<file path="src/rtl/ctrl_pkg.sv">
// ctrl_pkg: shared encodings for the multicycle ARM-subset control unit.
//   - FSM state encodings (exposed on state_dbg)
//   - ALUControl command codes (ARM data-processing cmd field)
//   - condition code values
//   - ResultSrc / ALUSrcB select values and Op class values
package ctrl_pkg;

    typedef enum logic [3:0] {
        S_FETCH    = 4'd0,
        S_DECODE   = 4'd1,
        S_MEMADR   = 4'd2,
        S_MEMREAD  = 4'd3,
        S_MEMWB    = 4'd4,
        S_MEMWRITE = 4'd5,
        S_EXECUTER = 4'd6,
        S_EXECUTEI = 4'd7,
        S_ALUWB    = 4'd8,
        S_BRANCH   = 4'd9
    } state_t;

    localparam logic [3:0] ALU_AND = 4'b0000;
    localparam logic [3:0] ALU_EOR = 4'b0001;
    localparam logic [3:0] ALU_SUB = 4'b0010;
    localparam logic [3:0] ALU_RSB = 4'b0011;
    localparam logic [3:0] ALU_ADD = 4'b0100;
    localparam logic [3:0] ALU_CMP = 4'b1010;
    localparam logic [3:0] ALU_ORR = 4'b1100;
    localparam logic [3:0] ALU_MOV = 4'b1101;

    localparam logic [3:0] COND_EQ = 4'b0000;
    localparam logic [3:0] COND_NE = 4'b0001;
    localparam logic [3:0] COND_CS = 4'b0010;
    localparam logic [3:0] COND_CC = 4'b0011;
    localparam logic [3:0] COND_MI = 4'b0100;
    localparam logic [3:0] COND_PL = 4'b0101;
    localparam logic [3:0] COND_VS = 4'b0110;
    localparam logic [3:0] COND_VC = 4'b0111;
    localparam logic [3:0] COND_HI = 4'b1000;
    localparam logic [3:0] COND_LS = 4'b1001;
    localparam logic [3:0] COND_GE = 4'b1010;
    localparam logic [3:0] COND_LT = 4'b1011;
    localparam logic [3:0] COND_GT = 4'b1100;
    localparam logic [3:0] COND_LE = 4'b1101;
    localparam logic [3:0] COND_AL = 4'b1110;

    localparam logic [1:0] RS_ALUOUT    = 2'b00;
    localparam logic [1:0] RS_READDATA  = 2'b01;
    localparam logic [1:0] RS_ALURESULT = 2'b10;

    localparam logic [1:0] SRCB_RD2  = 2'b00;
    localparam logic [1:0] SRCB_IMM  = 2'b01;
    localparam logic [1:0] SRCB_FOUR = 2'b10;

    localparam logic [1:0] OP_DP  = 2'b00;
    localparam logic [1:0] OP_MEM = 2'b01;
    localparam logic [1:0] OP_BR  = 2'b10;

endpackage

</file>
<file path="src/rtl/multicycle_ctrl_cond_unit.sv">
// cond_unit: NZCV flag register plus condition evaluation.
//   clk, reset    : clock, synchronous active-high reset (clears flags)
//   i_cond        : instruction condition field
//   i_alu_flags   : live ALU {N,Z,C,V}
//   i_flag_w      : flag load request from the FSM (before condition gating)
//   o_cond_ex     : condition passes against the registered flags
//   o_flags       : registered {N,Z,C,V}
module cond_unit
    import ctrl_pkg::*;
#(
    parameter int FLAGW = 4
) (
    input  logic             clk,
    input  logic             reset,
    input  logic [3:0]       i_cond,
    input  logic [FLAGW-1:0] i_alu_flags,
    input  logic             i_flag_w,
    output logic             o_cond_ex,
    output logic [FLAGW-1:0] o_flags
);

    logic [FLAGW-1:0] r_flags;
    logic             w_n, w_z, w_c, w_v;

    assign {w_n, w_z, w_c, w_v} = r_flags;

    always_comb begin
        case (i_cond)
            COND_EQ: o_cond_ex = w_z;
            COND_NE: o_cond_ex = ~w_z;
            COND_CS: o_cond_ex = w_c;
            COND_CC: o_cond_ex = ~w_c;
            COND_MI: o_cond_ex = w_n;
            COND_PL: o_cond_ex = ~w_n;
            COND_VS: o_cond_ex = w_v;
            COND_VC: o_cond_ex = ~w_v;
            COND_HI: o_cond_ex = w_c & ~w_z;
            COND_LS: o_cond_ex = ~w_c | w_z;
            COND_GE: o_cond_ex = (w_n == w_v);
            COND_LT: o_cond_ex = (w_n != w_v);
            COND_GT: o_cond_ex = ~w_z & (w_n == w_v);
            COND_LE: o_cond_ex = w_z | (w_n != w_v);
            COND_AL: o_cond_ex = 1'b1;
            default: o_cond_ex = 1'b0;   // 1111: never
        endcase
    end

    always_ff @(posedge clk) begin
        if (reset)
            r_flags <= '0;
        else if (i_flag_w && o_cond_ex)
            r_flags <= i_alu_flags;
    end

    assign o_flags = r_flags;

endmodule

</file>
<file path="src/rtl/multicycle_ctrl.sv">
// multicycle_ctrl: Moore-FSM control unit for the multicycle ARM-subset
// datapath (shared ALU, unified memory).
//   clk, reset     : clock, synchronous active-high reset
//   Cond/Op/Funct/Rd : instruction register fields
//   ALUFlags       : live ALU {N,Z,C,V}
//   PCWrite, AdrSrc, MemWrite, IRWrite, RegWrite : datapath enables/selects
//   ResultSrc, ALUSrcA, ALUSrcB, ALUControl, ImmSrc, RegSrc : datapath muxes
//   Flags          : registered NZCV
//   state_dbg      : current FSM state
module multicycle_ctrl
    import ctrl_pkg::*;
#(
    parameter int FLAGW = 4
) (
    input  logic             clk,
    input  logic             reset,
    input  logic [3:0]       Cond,
    input  logic [1:0]       Op,
    input  logic [5:0]       Funct,
    input  logic [3:0]       Rd,
    input  logic [FLAGW-1:0] ALUFlags,
    output logic             PCWrite,
    output logic             AdrSrc,
    output logic             MemWrite,
    output logic             IRWrite,
    output logic             RegWrite,
    output logic [1:0]       ResultSrc,
    output logic             ALUSrcA,
    output logic [1:0]       ALUSrcB,
    output logic [3:0]       ALUControl,
    output logic [1:0]       ImmSrc,
    output logic [1:0]       RegSrc,
    output logic [FLAGW-1:0] Flags,
    output logic [3:0]       state_dbg
);

    state_t r_state;
    state_t w_next_state;

    logic w_cond_ex;
    logic w_no_write;     // TST/TEQ/CMP/CMN: flags only, no register result
    logic w_flag_w;
    logic w_pcw_fetch;    // PC+4 in FETCH, never condition-gated
    logic w_pcw_cond;     // branch / PC-destination write, condition-gated
    logic w_memw;
    logic w_regw;
    logic w_irw;

    assign w_no_write = (Op == OP_DP) && (Funct[4:3] == 2'b10);
    assign w_flag_w   = ((r_state == S_EXECUTER) || (r_state == S_EXECUTEI)) &&
                        (Funct[0] || w_no_write);

    cond_unit #(.FLAGW(FLAGW)) u_cond (
        .clk         (clk),
        .reset       (reset),
        .i_cond      (Cond),
        .i_alu_flags (ALUFlags),
        .i_flag_w    (w_flag_w),
        .o_cond_ex   (w_cond_ex),
        .o_flags     (Flags)
    );

    // State register
    always_ff @(posedge clk) begin
        if (reset)
            r_state <= S_FETCH;
        else
            r_state <= w_next_state;
    end

    // Next-state logic
    always_comb begin
        w_next_state = S_FETCH;
        case (r_state)
            S_FETCH:  w_next_state = S_DECODE;
            S_DECODE: begin
                case (Op)
                    OP_DP:   w_next_state = Funct[5] ? S_EXECUTEI : S_EXECUTER;
                    OP_MEM:  w_next_state = S_MEMADR;
                    OP_BR:   w_next_state = S_BRANCH;
                    default: w_next_state = S_FETCH;
                endcase
            end
            S_MEMADR:   w_next_state = Funct[0] ? S_MEMREAD : S_MEMWRITE;
            S_MEMREAD:  w_next_state = S_MEMWB;
            S_EXECUTER: w_next_state = S_ALUWB;
            S_EXECUTEI: w_next_state = S_ALUWB;
            default:    w_next_state = S_FETCH;
        endcase
    end

    // Moore output decode (raw enables; condition/reset gating below)
    always_comb begin
        w_pcw_fetch = 1'b0;
        w_pcw_cond  = 1'b0;
        w_memw      = 1'b0;
        w_regw      = 1'b0;
        w_irw       = 1'b0;
        AdrSrc      = 1'b0;
        ResultSrc   = RS_ALUOUT;
        ALUSrcA     = 1'b0;
        ALUSrcB     = SRCB_RD2;
        ALUControl  = ALU_AND;
        case (r_state)
            S_FETCH: begin
                w_irw       = 1'b1;
                w_pcw_fetch = 1'b1;
                ALUSrcA     = 1'b1;
                ALUSrcB     = SRCB_FOUR;
                ALUControl  = ALU_ADD;
                ResultSrc   = RS_ALURESULT;
            end
            S_DECODE: begin
                ALUSrcA    = 1'b1;
                ALUSrcB    = SRCB_FOUR;
                ALUControl = ALU_ADD;
                ResultSrc  = RS_ALURESULT;
            end
            S_MEMADR: begin
                ALUSrcB    = SRCB_IMM;
                ALUControl = ALU_ADD;
            end
            S_MEMREAD:  AdrSrc = 1'b1;
            S_MEMWB: begin
                ResultSrc  = RS_READDATA;
                w_regw     = 1'b1;
                w_pcw_cond = (Rd == 4'hF);
            end
            S_MEMWRITE: begin
                AdrSrc = 1'b1;
                w_memw = 1'b1;
            end
            S_EXECUTER: ALUControl = Funct[4:1];
            S_EXECUTEI: begin
                ALUSrcB    = SRCB_IMM;
                ALUControl = Funct[4:1];
            end
            S_ALUWB: begin
                w_regw     = ~w_no_write;
                w_pcw_cond = ~w_no_write && (Rd == 4'hF);
            end
            S_BRANCH: begin
                ALUSrcB    = SRCB_IMM;
                ALUControl = ALU_ADD;
                ResultSrc  = RS_ALURESULT;
                w_pcw_cond = 1'b1;
            end
            default: ;
        endcase
    end

    // Reset forces every architectural write low so an aborted instruction
    // leaves no partial update behind.
    assign PCWrite  = ~reset & (w_pcw_fetch | (w_pcw_cond & w_cond_ex));
    assign MemWrite = ~reset & w_memw & w_cond_ex;
    assign RegWrite = ~reset & w_regw & w_cond_ex;
    assign IRWrite  = ~reset & w_irw;

    assign ImmSrc    = Op;
    assign RegSrc    = {(Op == OP_MEM) && !Funct[0], (Op == OP_BR)};
    assign state_dbg = r_state;

endmodule

</file>
<file path="config.mk">
export PLATFORM = asap7
export DESIGN_NAME = multicycle_ctrl
export DESIGN_NICKNAME = d
export VERILOG_FILES = /design/src/rtl/ctrl_pkg.sv /design/src/rtl/multicycle_ctrl_cond_unit.sv /design/src/rtl/multicycle_ctrl.sv
export SDC_FILE = /design/constraint.sdc
export NUM_CORES = 1
export LEC_CHECK = 0
export BUFFER_PORTS_ARGS = -buffer_cell BUFx2_ASAP7_75t_R
export CORE_MARGIN = 2.5
export CORE_UTILIZATION = 46
export CORNER = WC
export DETAILED_ROUTE_END_ITERATION = 10
export GPL_TIMING_DRIVEN = 0
export HOLD_SLACK_MARGIN = 8.0
export PLACE_DENSITY = 0.8
export SLEW_MARGIN = 20
export SYNTH_ARGS = -nofsm -noshare
export SYNTH_HDL_FRONTEND = slang
export SYNTH_SLANG_ARGS = --single-unit
</file>
<file path="constraint.sdc">
# times in ps, capacitances in fF
create_clock -name clk -period 580 [get_ports clk]
set_input_delay 58 -clock clk [delete_from_list [all_inputs] [get_ports clk]]
set_output_delay 58 -clock clk [all_outputs]
set_load 5 [all_outputs]
</file>
==> run_results.csv, run 1 <==
group,metric,value,unit
floorplanning,dieArea,101,µm²
clock_tree,cts_tree,"built",
clock_tree,hold_buffers,0,
synth,yosys.area_share.adder,0,%
routing,ant_nets,0,
critical_path,crit_path_start_kind,"register",
floorplanning,core,24.4,µm²
critical_path,critPathBufInv,1,
global_routing,grt_remaining_overflow,0,
power,ir_worst_vdd,1420,µV
run,cap_violations,0,
power,pwr-share-comb,48.6,%
global_routing,grt_pass1_vias,1138,
timing,fmax,1780,MHz
critical_path,critical_path.top_delay_family,"compound AO/OA/AOI/OAI gates",
clock_tree,cts_inserted_buffers,3,
synth,synth_comb_area_leader,"compound AO/OA/AOI/OAI gates",
synth,synth-seq-cells,8,
cells_and_area,fin_nets,182,
power,clockPowerShare,19.0,%
routing,routed_wl,353,µm
clock_tree,clk_pin_slew_worst_paths,23,ps
clock_tree,htree_num_levels,1,
synth,syn_area,11.8,µm²
synth,synth.distinct_cells,26,
routing,vias_per_cell,5.92,
clock_tree,postCtsSetupBuffers,0,
placed_design,io_buffers,47,
power,switching_share,37.0,%
routing,post_drt_wl_per_cell,1.82,µm
routing,dr.pass1.iters,4,
synth,ys_warn_count,1,
cells_and_area,drive_above_1_share,60.1,%
timing,period_share,97.1,%
power,p_per_area,2580,nW/µm²
synth,synth_cells,108,
floorplanning,die_w,10.1,µm
routing,drc,0,
routing,via_count,1148,
critical_path,worstSetupPathType,"reg -> out",
power,p_switching,0.0158,mW
min_path,min_path_type,"in -> reg",
power,p_leak,241,nW
floorplanning,initial_utilization,48.4,%
global_routing,grt_pass1_wl,548,µm
power,p_int,0.0266,mW
outcome,status,"finished, final reports clean",
synth,syn-num-nets,130,
timing,hold_viol_final,0,
timing,post-route-min-period,563,ps
critical_path,required,522,ps
cells_and_area,syn_to_final_growth,39.7,%
placed_design,dp_hpwl,312,µm
synth,yosys.area_share.simple,28.5,%
synth,syn_avg_cell_area,0.109,µm²
global_routing,grt_max_degree,11,
timing,rsz0062_at_grt,"false",
floorplanning,die_h,10.1,µm
synth,synth_xor_area_share,2.84,%
cells_and_area,diodes,0,
floorplanning,io_pins,48,
synth,synth_seq_area_share,19.7,%
timing,hold_ws,64.2,ps
clock_tree,root_buffer,"BUFx2",
critical_path,crit_path_frequent_cell,"OA211x2",
synth,synth-compound-area-share,31.4,%
floorplanning,num_rows,18,
critical_path,cp_slowest_cell,"DFFHQNx1",
timing,setup_tns,0,ps
critical_path,slowest_delay,99,ps
timing,tightestPinTransition,89.5,ps
power,power_frac_seq,32.4,%
timing,slew-limit-headroom,72.0,%
critical_path,end_kind,"primary output",
clock_tree,ctsResizeCount,0,
critical_path,worstPathCellList,"XNOR2x1 -> OR3x1 -> OA211x2 -> OAI21x1 -> OA211x2 -> AND5x1 -> BUFx2",
routing,drtIter0Drc,33,
global_routing,grt_usage,4.24,%
timing,finalMaxSlewViolations,0,
timing,setup_viol,0,
critical_path,arrival,505,ps
clock_tree,clock_latency,54,ps
clock_tree,clock_path_buffers,2,
critical_path,rrSetupSlack,143,ps
timing,skew,2.35,ps
critical_path,path_max_fanout,6,
clock_tree,cts.sinks,8,
placed_design,gp_congestion,0.481,
layout make-up:
| cell class | instances | area, µm² |
|---|---|---|
| inverters | 16 | 0.758 |
| well taps | 36 | 1.05 |
| multi-input cells | 70 | 7.42 |
| repair buffers | 47 | 3.43 |
| plain buffers | 14 | 1.31 |
| clock buffers | 3 | 0.219 |
| flip-flops and latches | 8 | 2.33 |
| fillers | 173 | 7.89 |
Yosys cell counts:
library cell,n,area (µm²)
AND2x2,9,0.787
AND3x1,10,0.875
AND4x1,2,0.204
AND4x2,1,0.117
AND5x1,2,0.233
AO21x1,8,0.700
AO22x1,1,0.131
AO31x2,1,0.233
AO32x1,3,0.350
AOI21x1,1,0.117
BUFx2,10,0.729
BUFx6f,4,0.583
DFFHQNx1,8,2.33
INVx1,12,0.525
INVx2,4,0.233
NAND2x1,7,0.612
NOR3x1,1,0.160
OA211x2,11,1.28
OA21x2,3,0.306
OA31x2,1,0.219
OAI21x1,2,0.233
OAI22x1,1,0.146
OR3x1,2,0.175
OR4x1,2,0.204
XNOR2x1,1,0.175
XOR2x2,1,0.160
cells by family (layout without fill, tap and decap cells):
logic type / after synthesis / count (layout)
buffers and inverters: 30 / 80
AND/OR/NAND/NOR: 36 / 36
XOR/XNOR: 2 / 2
flip-flops: 8 / 8
AO/OA/AOI/OAI: 32 / 32
sequential cells by signal (all words and copies together) (netlist names):
| signal | cells |
|---|---|
| u_cond.o_flags | 4 |
| state_dbg | 4 |
placed cells by master, fill, tap and decap left out, drive strengths merged:
cell type and instances:
BUF 64, INV 16, OA211 11, AND3 10, AND2 9, AO21 8
DFFHQN 8, NAND2 7, AO32 3, OA21 3, AND4 3, OR4 2
OAI21 2, OR3 2, AND5 2, OAI22 1, XNOR2 1, OA31 1
AO31 1, NOR3 1, XOR2 1, AOI21 1, AO22 1
power groups by stage:
| stage | clock (mW) | sequential (mW) | combinational [mW] |
|---|---|---|---|
| 3_3_place_gp | 0 | 0.0142 | 0.0207 |
| 6_report | 0.00807 | 0.0138 | 0.0207 |
| 2_1_floorplan | 0 | 0.0142 | 0.0145 |
| 4_1_cts | 0.00812 | 0.0138 | 0.0210 |
| 5_1_grt | 0.00863 | 0.0138 | 0.0217 |
| 3_5_place_dp | 0 | 0.0142 | 0.0210 |
stage by stage:
step | instance area, µm² | cells | worst slack (ps) | util (%) | power, mW
after global routing | 16.5 | 194 | 3.90 | 67.7 | 0.0442
after floorplan | 11.8 | 108 | 111 | - | 0.0287
after CTS | 16.5 | 194 | 13.1 | 67.7 | 0.0429
after detailed placement | 16.3 | 191 | 76.5 | 66.8 | 0.0352
final | 16.5 | 194 | 16.9 | 67.7 | 0.0426
after global placement | 16.3 | 191 | 78.6 | 66.8 | 0.0349
per-layer routing:
layer | vias up | wire length (µm) | global-route usage [%] | part of all wire (%)
M5 | 0 | 24 | 1.99 | 6.8
M7 | - | 0 | 0 | 0
M2 | 564 | 105 | 7.03 | 30
M3 | 80 | 163 | 7.94 | 46
M1 | 475 | - | - | -
M4 | 29 | 60 | 4.01 | 17
M6 | 0 | 0 | 0 | 0
worst paths after layout:
check	from	endpoint	depth (start not counted)
worst max-delay path	u_cond.o_flags[0]	RegWrite	7
worst min-delay path	Funct[0]	state_dbg[1]	3
worst max register to register	u_cond.o_flags[0]	u_cond.o_flags[0]	7
worst min register to register	state_dbg[0]	state_dbg[0]	2
worst register-to-register path: cells and delay by family, from the launching register on:
family | cells | stage delay [ps]
xor gates and xnor gates | 1 | 49
and+or+nand+nor | 2 | 96
buffers and inverters | 1 | 24
AOI/OAI and AO/OA | 3 | 155
DFF | 1 | 99
(Power assumes the default switching activity.)
==> inputs of run 2 (changes only) <==
BUFFER_PORTS_ARGS = not set   (was -buffer_cell BUFx2_ASAP7_75t_R)
CORE_UTILIZATION = 34   (was 46)
DONT_BUFFER_PORTS = 1   (was not set)
PLACE_DENSITY = not set   (was 0.8)
==> run 2 against run 1 <==
  * Clock power is 3.7% higher
  * Non-clock buffer count fell by 47
  * Fmax grew 2.2%
  * Worst setup slack improved by 12 ps
  * Flip-flop and latch count unchanged
  * Power shrank 11%
  * Highest routed layer unchanged
==> run_results.csv, run 2 (synthesis gave the netlist of run 1 again) <==
group,metric,value,unit
cells_and_area,drive_above_1_share,43.2,%
timing,setup_tns,0,ps
critical_path,endpoint,"RegWrite",
critical_path,required,522,ps
critical_path,worstSetupPathType,"reg -> out",
clock_tree,ctsResizeCount,0,
power,p_per_area,2860,nW/µm²
clock_tree,hold_buffers,0,
clock_tree,htree_num_levels,1,
clock_tree,postCtsSetupBuffers,0,
power,p_leak,177,nW
clock_tree,cts_tree,"built",
floorplanning,initial_utilization,35.8,%
routing,post_drt_wl_per_cell,2.23,µm
floorplanning,die_w,10.9,µm
timing,rsz0062_at_grt,"false",
routing,routed_wl,341,µm
routing,dr.pass1.iters,4,
timing,post-route-min-period,551,ps
routing,wirelength_m2,89,µm
power,total_power,0.0379,mW
critical_path,crit_path_start_kind,"register",
routing,drtIter0Drc,11,
critical_path,worstReg2RegStart,"u_cond.o_flags[0]",
routing,via_count,993,
cells_and_area,final_util,40.1,%
clock_tree,clock_path_buffers,2,
routing,m4_length,61,µm
timing,fin_ws,29.2,ps
floorplanning,num_rows,21,
run,cap_violations,0,
global_routing,grt_remaining_overflow,0,
floorplanning,core,33.1,µm²
cells_and_area,syn_to_final_growth,12.2,%
critical_path,rrSetupSlack,147,ps
cells_and_area,fin_nets,135,
clock_tree,cts_inserted_buffers,3,
critical_path,r2r_end,"u_cond.o_flags[0]",
global_routing,grt_max_degree,11,
routing,vias_per_cell,6.49,
critical_path,setup.worst_path.start,"u_cond.o_flags[0]",
cells_and_area,diodes,0,
routing,wl_m3,155,µm
timing,hold_viol_final,0,
global_routing,grt_pass1_vias,980,
timing,tightestPinTransition,170,ps
placed_design,dp_hpwl,298,µm
critical_path,r2r_cells,7,
floorplanning,dieArea,119,µm²
min_path,min_path_type,"in -> reg",
floorplanning,die_h,10.9,µm
routing,ant_nets,0,
critical_path,path_max_fanout,6,
outcome,status,"finished, final reports clean",
timing,slew-limit-headroom,46.8,%
placed_design,gp_congestion,0.491,
timing,period_share,95.0,%
timing,fmax,1820,MHz
timing,skew,4.22,ps
global_routing,grt_pass1_wl,512,µm
critical_path,arrival,493,ps
placed_design,io_buffers,0,
cells_and_area,layout_commonest_cell,"BUFx2",
power,ir_worst_vdd,1130,µV
placed_design,dp_slack,88.0,ps
clock_tree,cts.sinks,8,
cells_and_area,layout_common_cells,"13 x BUFx2, 12 x INVx1, 11 x OA211x2",
clock_tree,root_buffer,"BUFx2",
clock_tree,clock_latency,55,ps
timing,setup_viol,0,
routing,drc,0,
clock_tree,clk_pin_slew_worst_paths,26,ps
global_routing,grt_usage,3.44,%
floorplanning,io_pins,48,
timing,finalMaxSlewViolations,0,
critical_path,end_kind,"primary output",
routing,top_layer,"M5",
## run 2: cell type report
type | instances | area, µm²
Multi-Input combinational cell | 70 | 7.42
Clock buffer | 3 | 0.219
Sequential cell | 8 | 2.33
Buffer | 14 | 1.31
Inverter | 16 | 0.758
Tap cell | 42 | 1.22
Fill cell | 188 | 19.8
## run 2: worst min path at each step
stage / slack, ps / to / cells after the start / start
2_1_floorplan: 91 / state_dbg[3] / 2 / reset
3_3_place_gp: 95 / state_dbg[1] / 2 / Funct[0]
3_5_place_dp: 96 / state_dbg[1] / 2 / Funct[0]
4_1_cts: 32 / state_dbg[1] / 2 / Funct[0]
5_1_grt: 30 / state_dbg[1] / 2 / Funct[0]
6_report: 32 / state_dbg[1] / 2 / Funct[0]
## run 2: per-layer routing
layer | GRT usage [%] | vias up
M1 | - | 380
M2 | 5.04 | 491
M3 | 6.55 | 87
M4 | 3.62 | 35
M5 | 1.86 | 0
M6 | 0 | 0
M7 | 0 | -
## run 2: per-stage QoR
step	cells	hold WS (ps)	area, µm²
final	153	32.5	13.3
after global routing	153	30.1	13.3
after CTS	153	31.7	13.3
after detailed placement	150	95.6	13.0
after global placement	150	95.2	13.0
after floorplan	108	91.1	11.8
## run 2: power by group
group	leakage [nW]	switching, mW	internal, mW	total [mW]
logic	153	0.00994	0.00569	0.0158
registers	20.8	0.000227	0.0135	0.0138
clock network	2.83	0.00426	0.00411	0.00837
total	177	0.0144	0.0233	0.0379
## run 2: worst max-delay path: stages (launching register included)
cell and delay (ps):
DFFHQNx1 98, XNOR2x1 48, OR3x1 47, OA211x2 55, OAI21x1 42, OA211x2 54, AND5x1 94
==> inputs of run 3 (changes only) <==
SYNTH_HIERARCHICAL = 1   (was not set)
SYNTH_MINIMUM_KEEP_SIZE = 0   (was not set)
==> run 3 against run 2 <==
  * Fmax down 0.75%
  * Critical path type unchanged
  * Clock power fell by 2.5%
  * Cell count up 5.9%
  * Clock skew down 2.3 ps
  * Clock-buffer cell count is the same
  * Combinational power up 18%
  * Worst setup slack worse by 4.2 ps
  * Global-route usage is essentially flat
  * Power up 7.7%
  * Flip-flop and latch count did not move
  * Routed wire length up 4.1%
==> run_results.csv, run 3 <==
group,metric,value,unit
critical_path,worstSetupPathType,"reg -> out",
clock_tree,clock_latency,54,ps
timing,fmax,1800,MHz
floorplanning,die_h,11.2,µm
routing,drtIter0Drc,29,
power,p_leak,216,nW
synth,ys.flop_type,"DFFHQNx1",
power,p_per_area,2790,nW/µm²
synth,synth_top_cell_area_share,18.1,%
synth,syn_area,12.9,µm²
floorplanning,die_w,11.2,µm
routing,ant_nets,0,
global_routing,grt_usage,3.40,%
timing,slew-limit-headroom,69.8,%
placed_design,dpl.cell_count,157,
timing,tightestPinTransition,96.7,ps
synth,yosys.area.top_type,"DFFHQNx1",
critical_path,crit_path_start_kind,"register",
floorplanning,dieArea,125,µm²
timing,rsz0062_at_grt,"false",
clock_tree,clock_path_buffers,2,
synth,synth.most_common_cell,"AND3x1",
cells_and_area,layout_common_cells,"13 x AND3x1, 11 x INVx1, 11 x OA211x2",
clock_tree,htree_num_levels,1,
clock_tree,clk_pin_slew_worst_paths,24,ps
clock_tree,cts_tree,"built",
synth,syn_avg_cell_area,0.114,µm²
critical_path,required,522,ps
floorplanning,num_rows,22,
routing,drc,0,
cells_and_area,register_area,2.33,µm²
routing,vias_per_cell,6.46,
timing,post-route-min-period,555,ps
timing,skew,1.89,ps
timing,finalMaxSlewViolations,0,
routing,via_count,1046,
power,ir_worst_vdd,592,µV
cells_and_area,multi_input_area,7.68,µm²
timing,setup_viol,0,
cells_and_area,fin_nets,142,
synth,synth_cells,113,
placed_design,io_buffers,0,
floorplanning,io_pins,48,
clock_tree,cts_inserted_buffers,3,
cells_and_area,layout_commonest_cell,"AND3x1",
critical_path,arrival,497,ps
synth,syn-num-nets,135,
synth,ys_warn_count,33,
timing,setup_tns,0,ps
global_routing,grt_max_degree,11,
routing,post_drt_wl_per_cell,2.19,µm
global_routing,grt_pass1_wl,525,µm
cells_and_area,syn_to_final_growth,13.3,%
synth,synth-seq-cells,8,
global_routing,grt_remaining_overflow,0,
placed_design,dp_slack,16.7,ps
floorplanning,initial_utilization,35.6,%
timing,fin_ws,25.0,ps
outcome,status,"finished, final reports clean",
timing,period_share,95.7,%
timing,hold_viol_final,0,
synth,synth_commonest_cells,"13 x AND3x1, 11 x INVx1, 11 x OA211x2",
cells_and_area,drive_above_1_share,51.7,%
clock_tree,root_buffer,"BUFx2",
routing,routed_wl,355,µm
critical_path,end_kind,"primary output",
floorplanning,core,36.2,µm²
placed_design,dp_hpwl,308,µm
synth,ys_async_sr_fraction,0,%
global_routing,grt_pass1_vias,1008,
synth,synthTopCellsByArea,"DFFHQNx1 18%, OA211x2 9.9%, AND3x1 8.8%",
run,cap_violations,0,
synth,synth_seq_area_share,18.1,%
cells_and_area,diodes,0,
routing,dr.pass1.iters,2,
placed_design,gp_congestion,0.516,
synth,synth.distinct_cells,31,
critical_path,path_max_fanout,3,
clock_tree,cts.sinks,8,
min_path,min_path_type,"in -> reg",
cells_and_area,fill_cells,194,
cells_and_area,instances_no_fill,162,
## run 3: cell count changes after synthesis, sizes merged, moves of 2 or more
cell and delta:
AND3 +4, NAND2 -3, OA21 +3, AND2 -2, AND4 +2, BUF +2
INV +2, NOR2 +2
## run 3: cells by family after synthesis
group / share of synthesized area (%)
buffers and inverters: 22.9
AOI/OAI and AO/OA: 28.0
DFF: 18.1
and+or+nand+nor: 28.4
xor gates and xnor gates: 2.60
## run 3: path summary, 6_finish.rpt
path | start | end | slack, ps | depth (start not counted)
hold reg to reg | state_dbg[0] | state_dbg[0] | 137 | 2
setup / recovery | u_cond/o_flags[0] | PCWrite | 25 | 8
hold / removal | Funct[0] | state_dbg[1] | 36 | 2
setup reg to reg | u_cond/o_flags[3] | u_cond/o_flags[1] | 154 | 8
## run 3: layout make-up
cell class | count | share of cell area (%)
clock buffers | 3 | 1.49
inverters | 18 | 6.37
repair buffers | 3 | 1.59
flip-flops and latches | 8 | 15.9
multi-input cells | 71 | 52.5
well taps | 44 | 8.76
plain buffers | 15 | 13.3
## run 3: metal layers
| metal | vias up | global-route usage [%] | wire length, µm |
|---|---|---|---|
| M1 | 395 | - | - |
| M6 | 0 | 0 | 0 |
| M7 | - | 0 | 0 |
| M3 | 81 | 6.34 | 149 |
| M2 | 535 | 5.57 | 104 |
| M5 | 0 | 2.21 | 46 |
| M4 | 35 | 2.68 | 54 |
## run 3: report_power, final
| group | internal (mW) | total (mW) | switching (mW) |
|---|---|---|---|
| sequential | 0.0135 | 0.0141 | 0.000539 |
| clock | 0.00410 | 0.00816 | 0.00406 |
| combinational | 0.00821 | 0.0186 | 0.0102 |
| total | 0.0259 | 0.0409 | 0.0148 |
## run 3: metrics by stage
step           instance area (µm²)  utilization [%]  power (mW)  hold WS [ps]
2_1_floorplan                 12.9                -      0.0317          95.6
3_3_place_gp                  14.2             39.2      0.0331          97.5
6_report                      14.6             40.4      0.0409          36.4
5_1_grt                       14.6             40.4      0.0422          33.8
4_1_cts                       14.6             40.4      0.0412          35.6
3_5_place_dp                  14.2             39.2      0.0332          97.1
## run 3: critical path, stage by stage, from the launching register on
cell,delay (ps)
DFFHQNx1,90
XNOR2x1,44
OR3x1,46
OA211x2,54
OAI21x1,21
OA211x2,46
AND2x4,31
AND5x1,60
AO21x2,48
## run 3: timing repair
action                     4_1_cts  5_1_grt
setup endpoints to repair        2        0
setup buffers                    3        0
hold buffers                     0        0
gates resized for setup          1        0
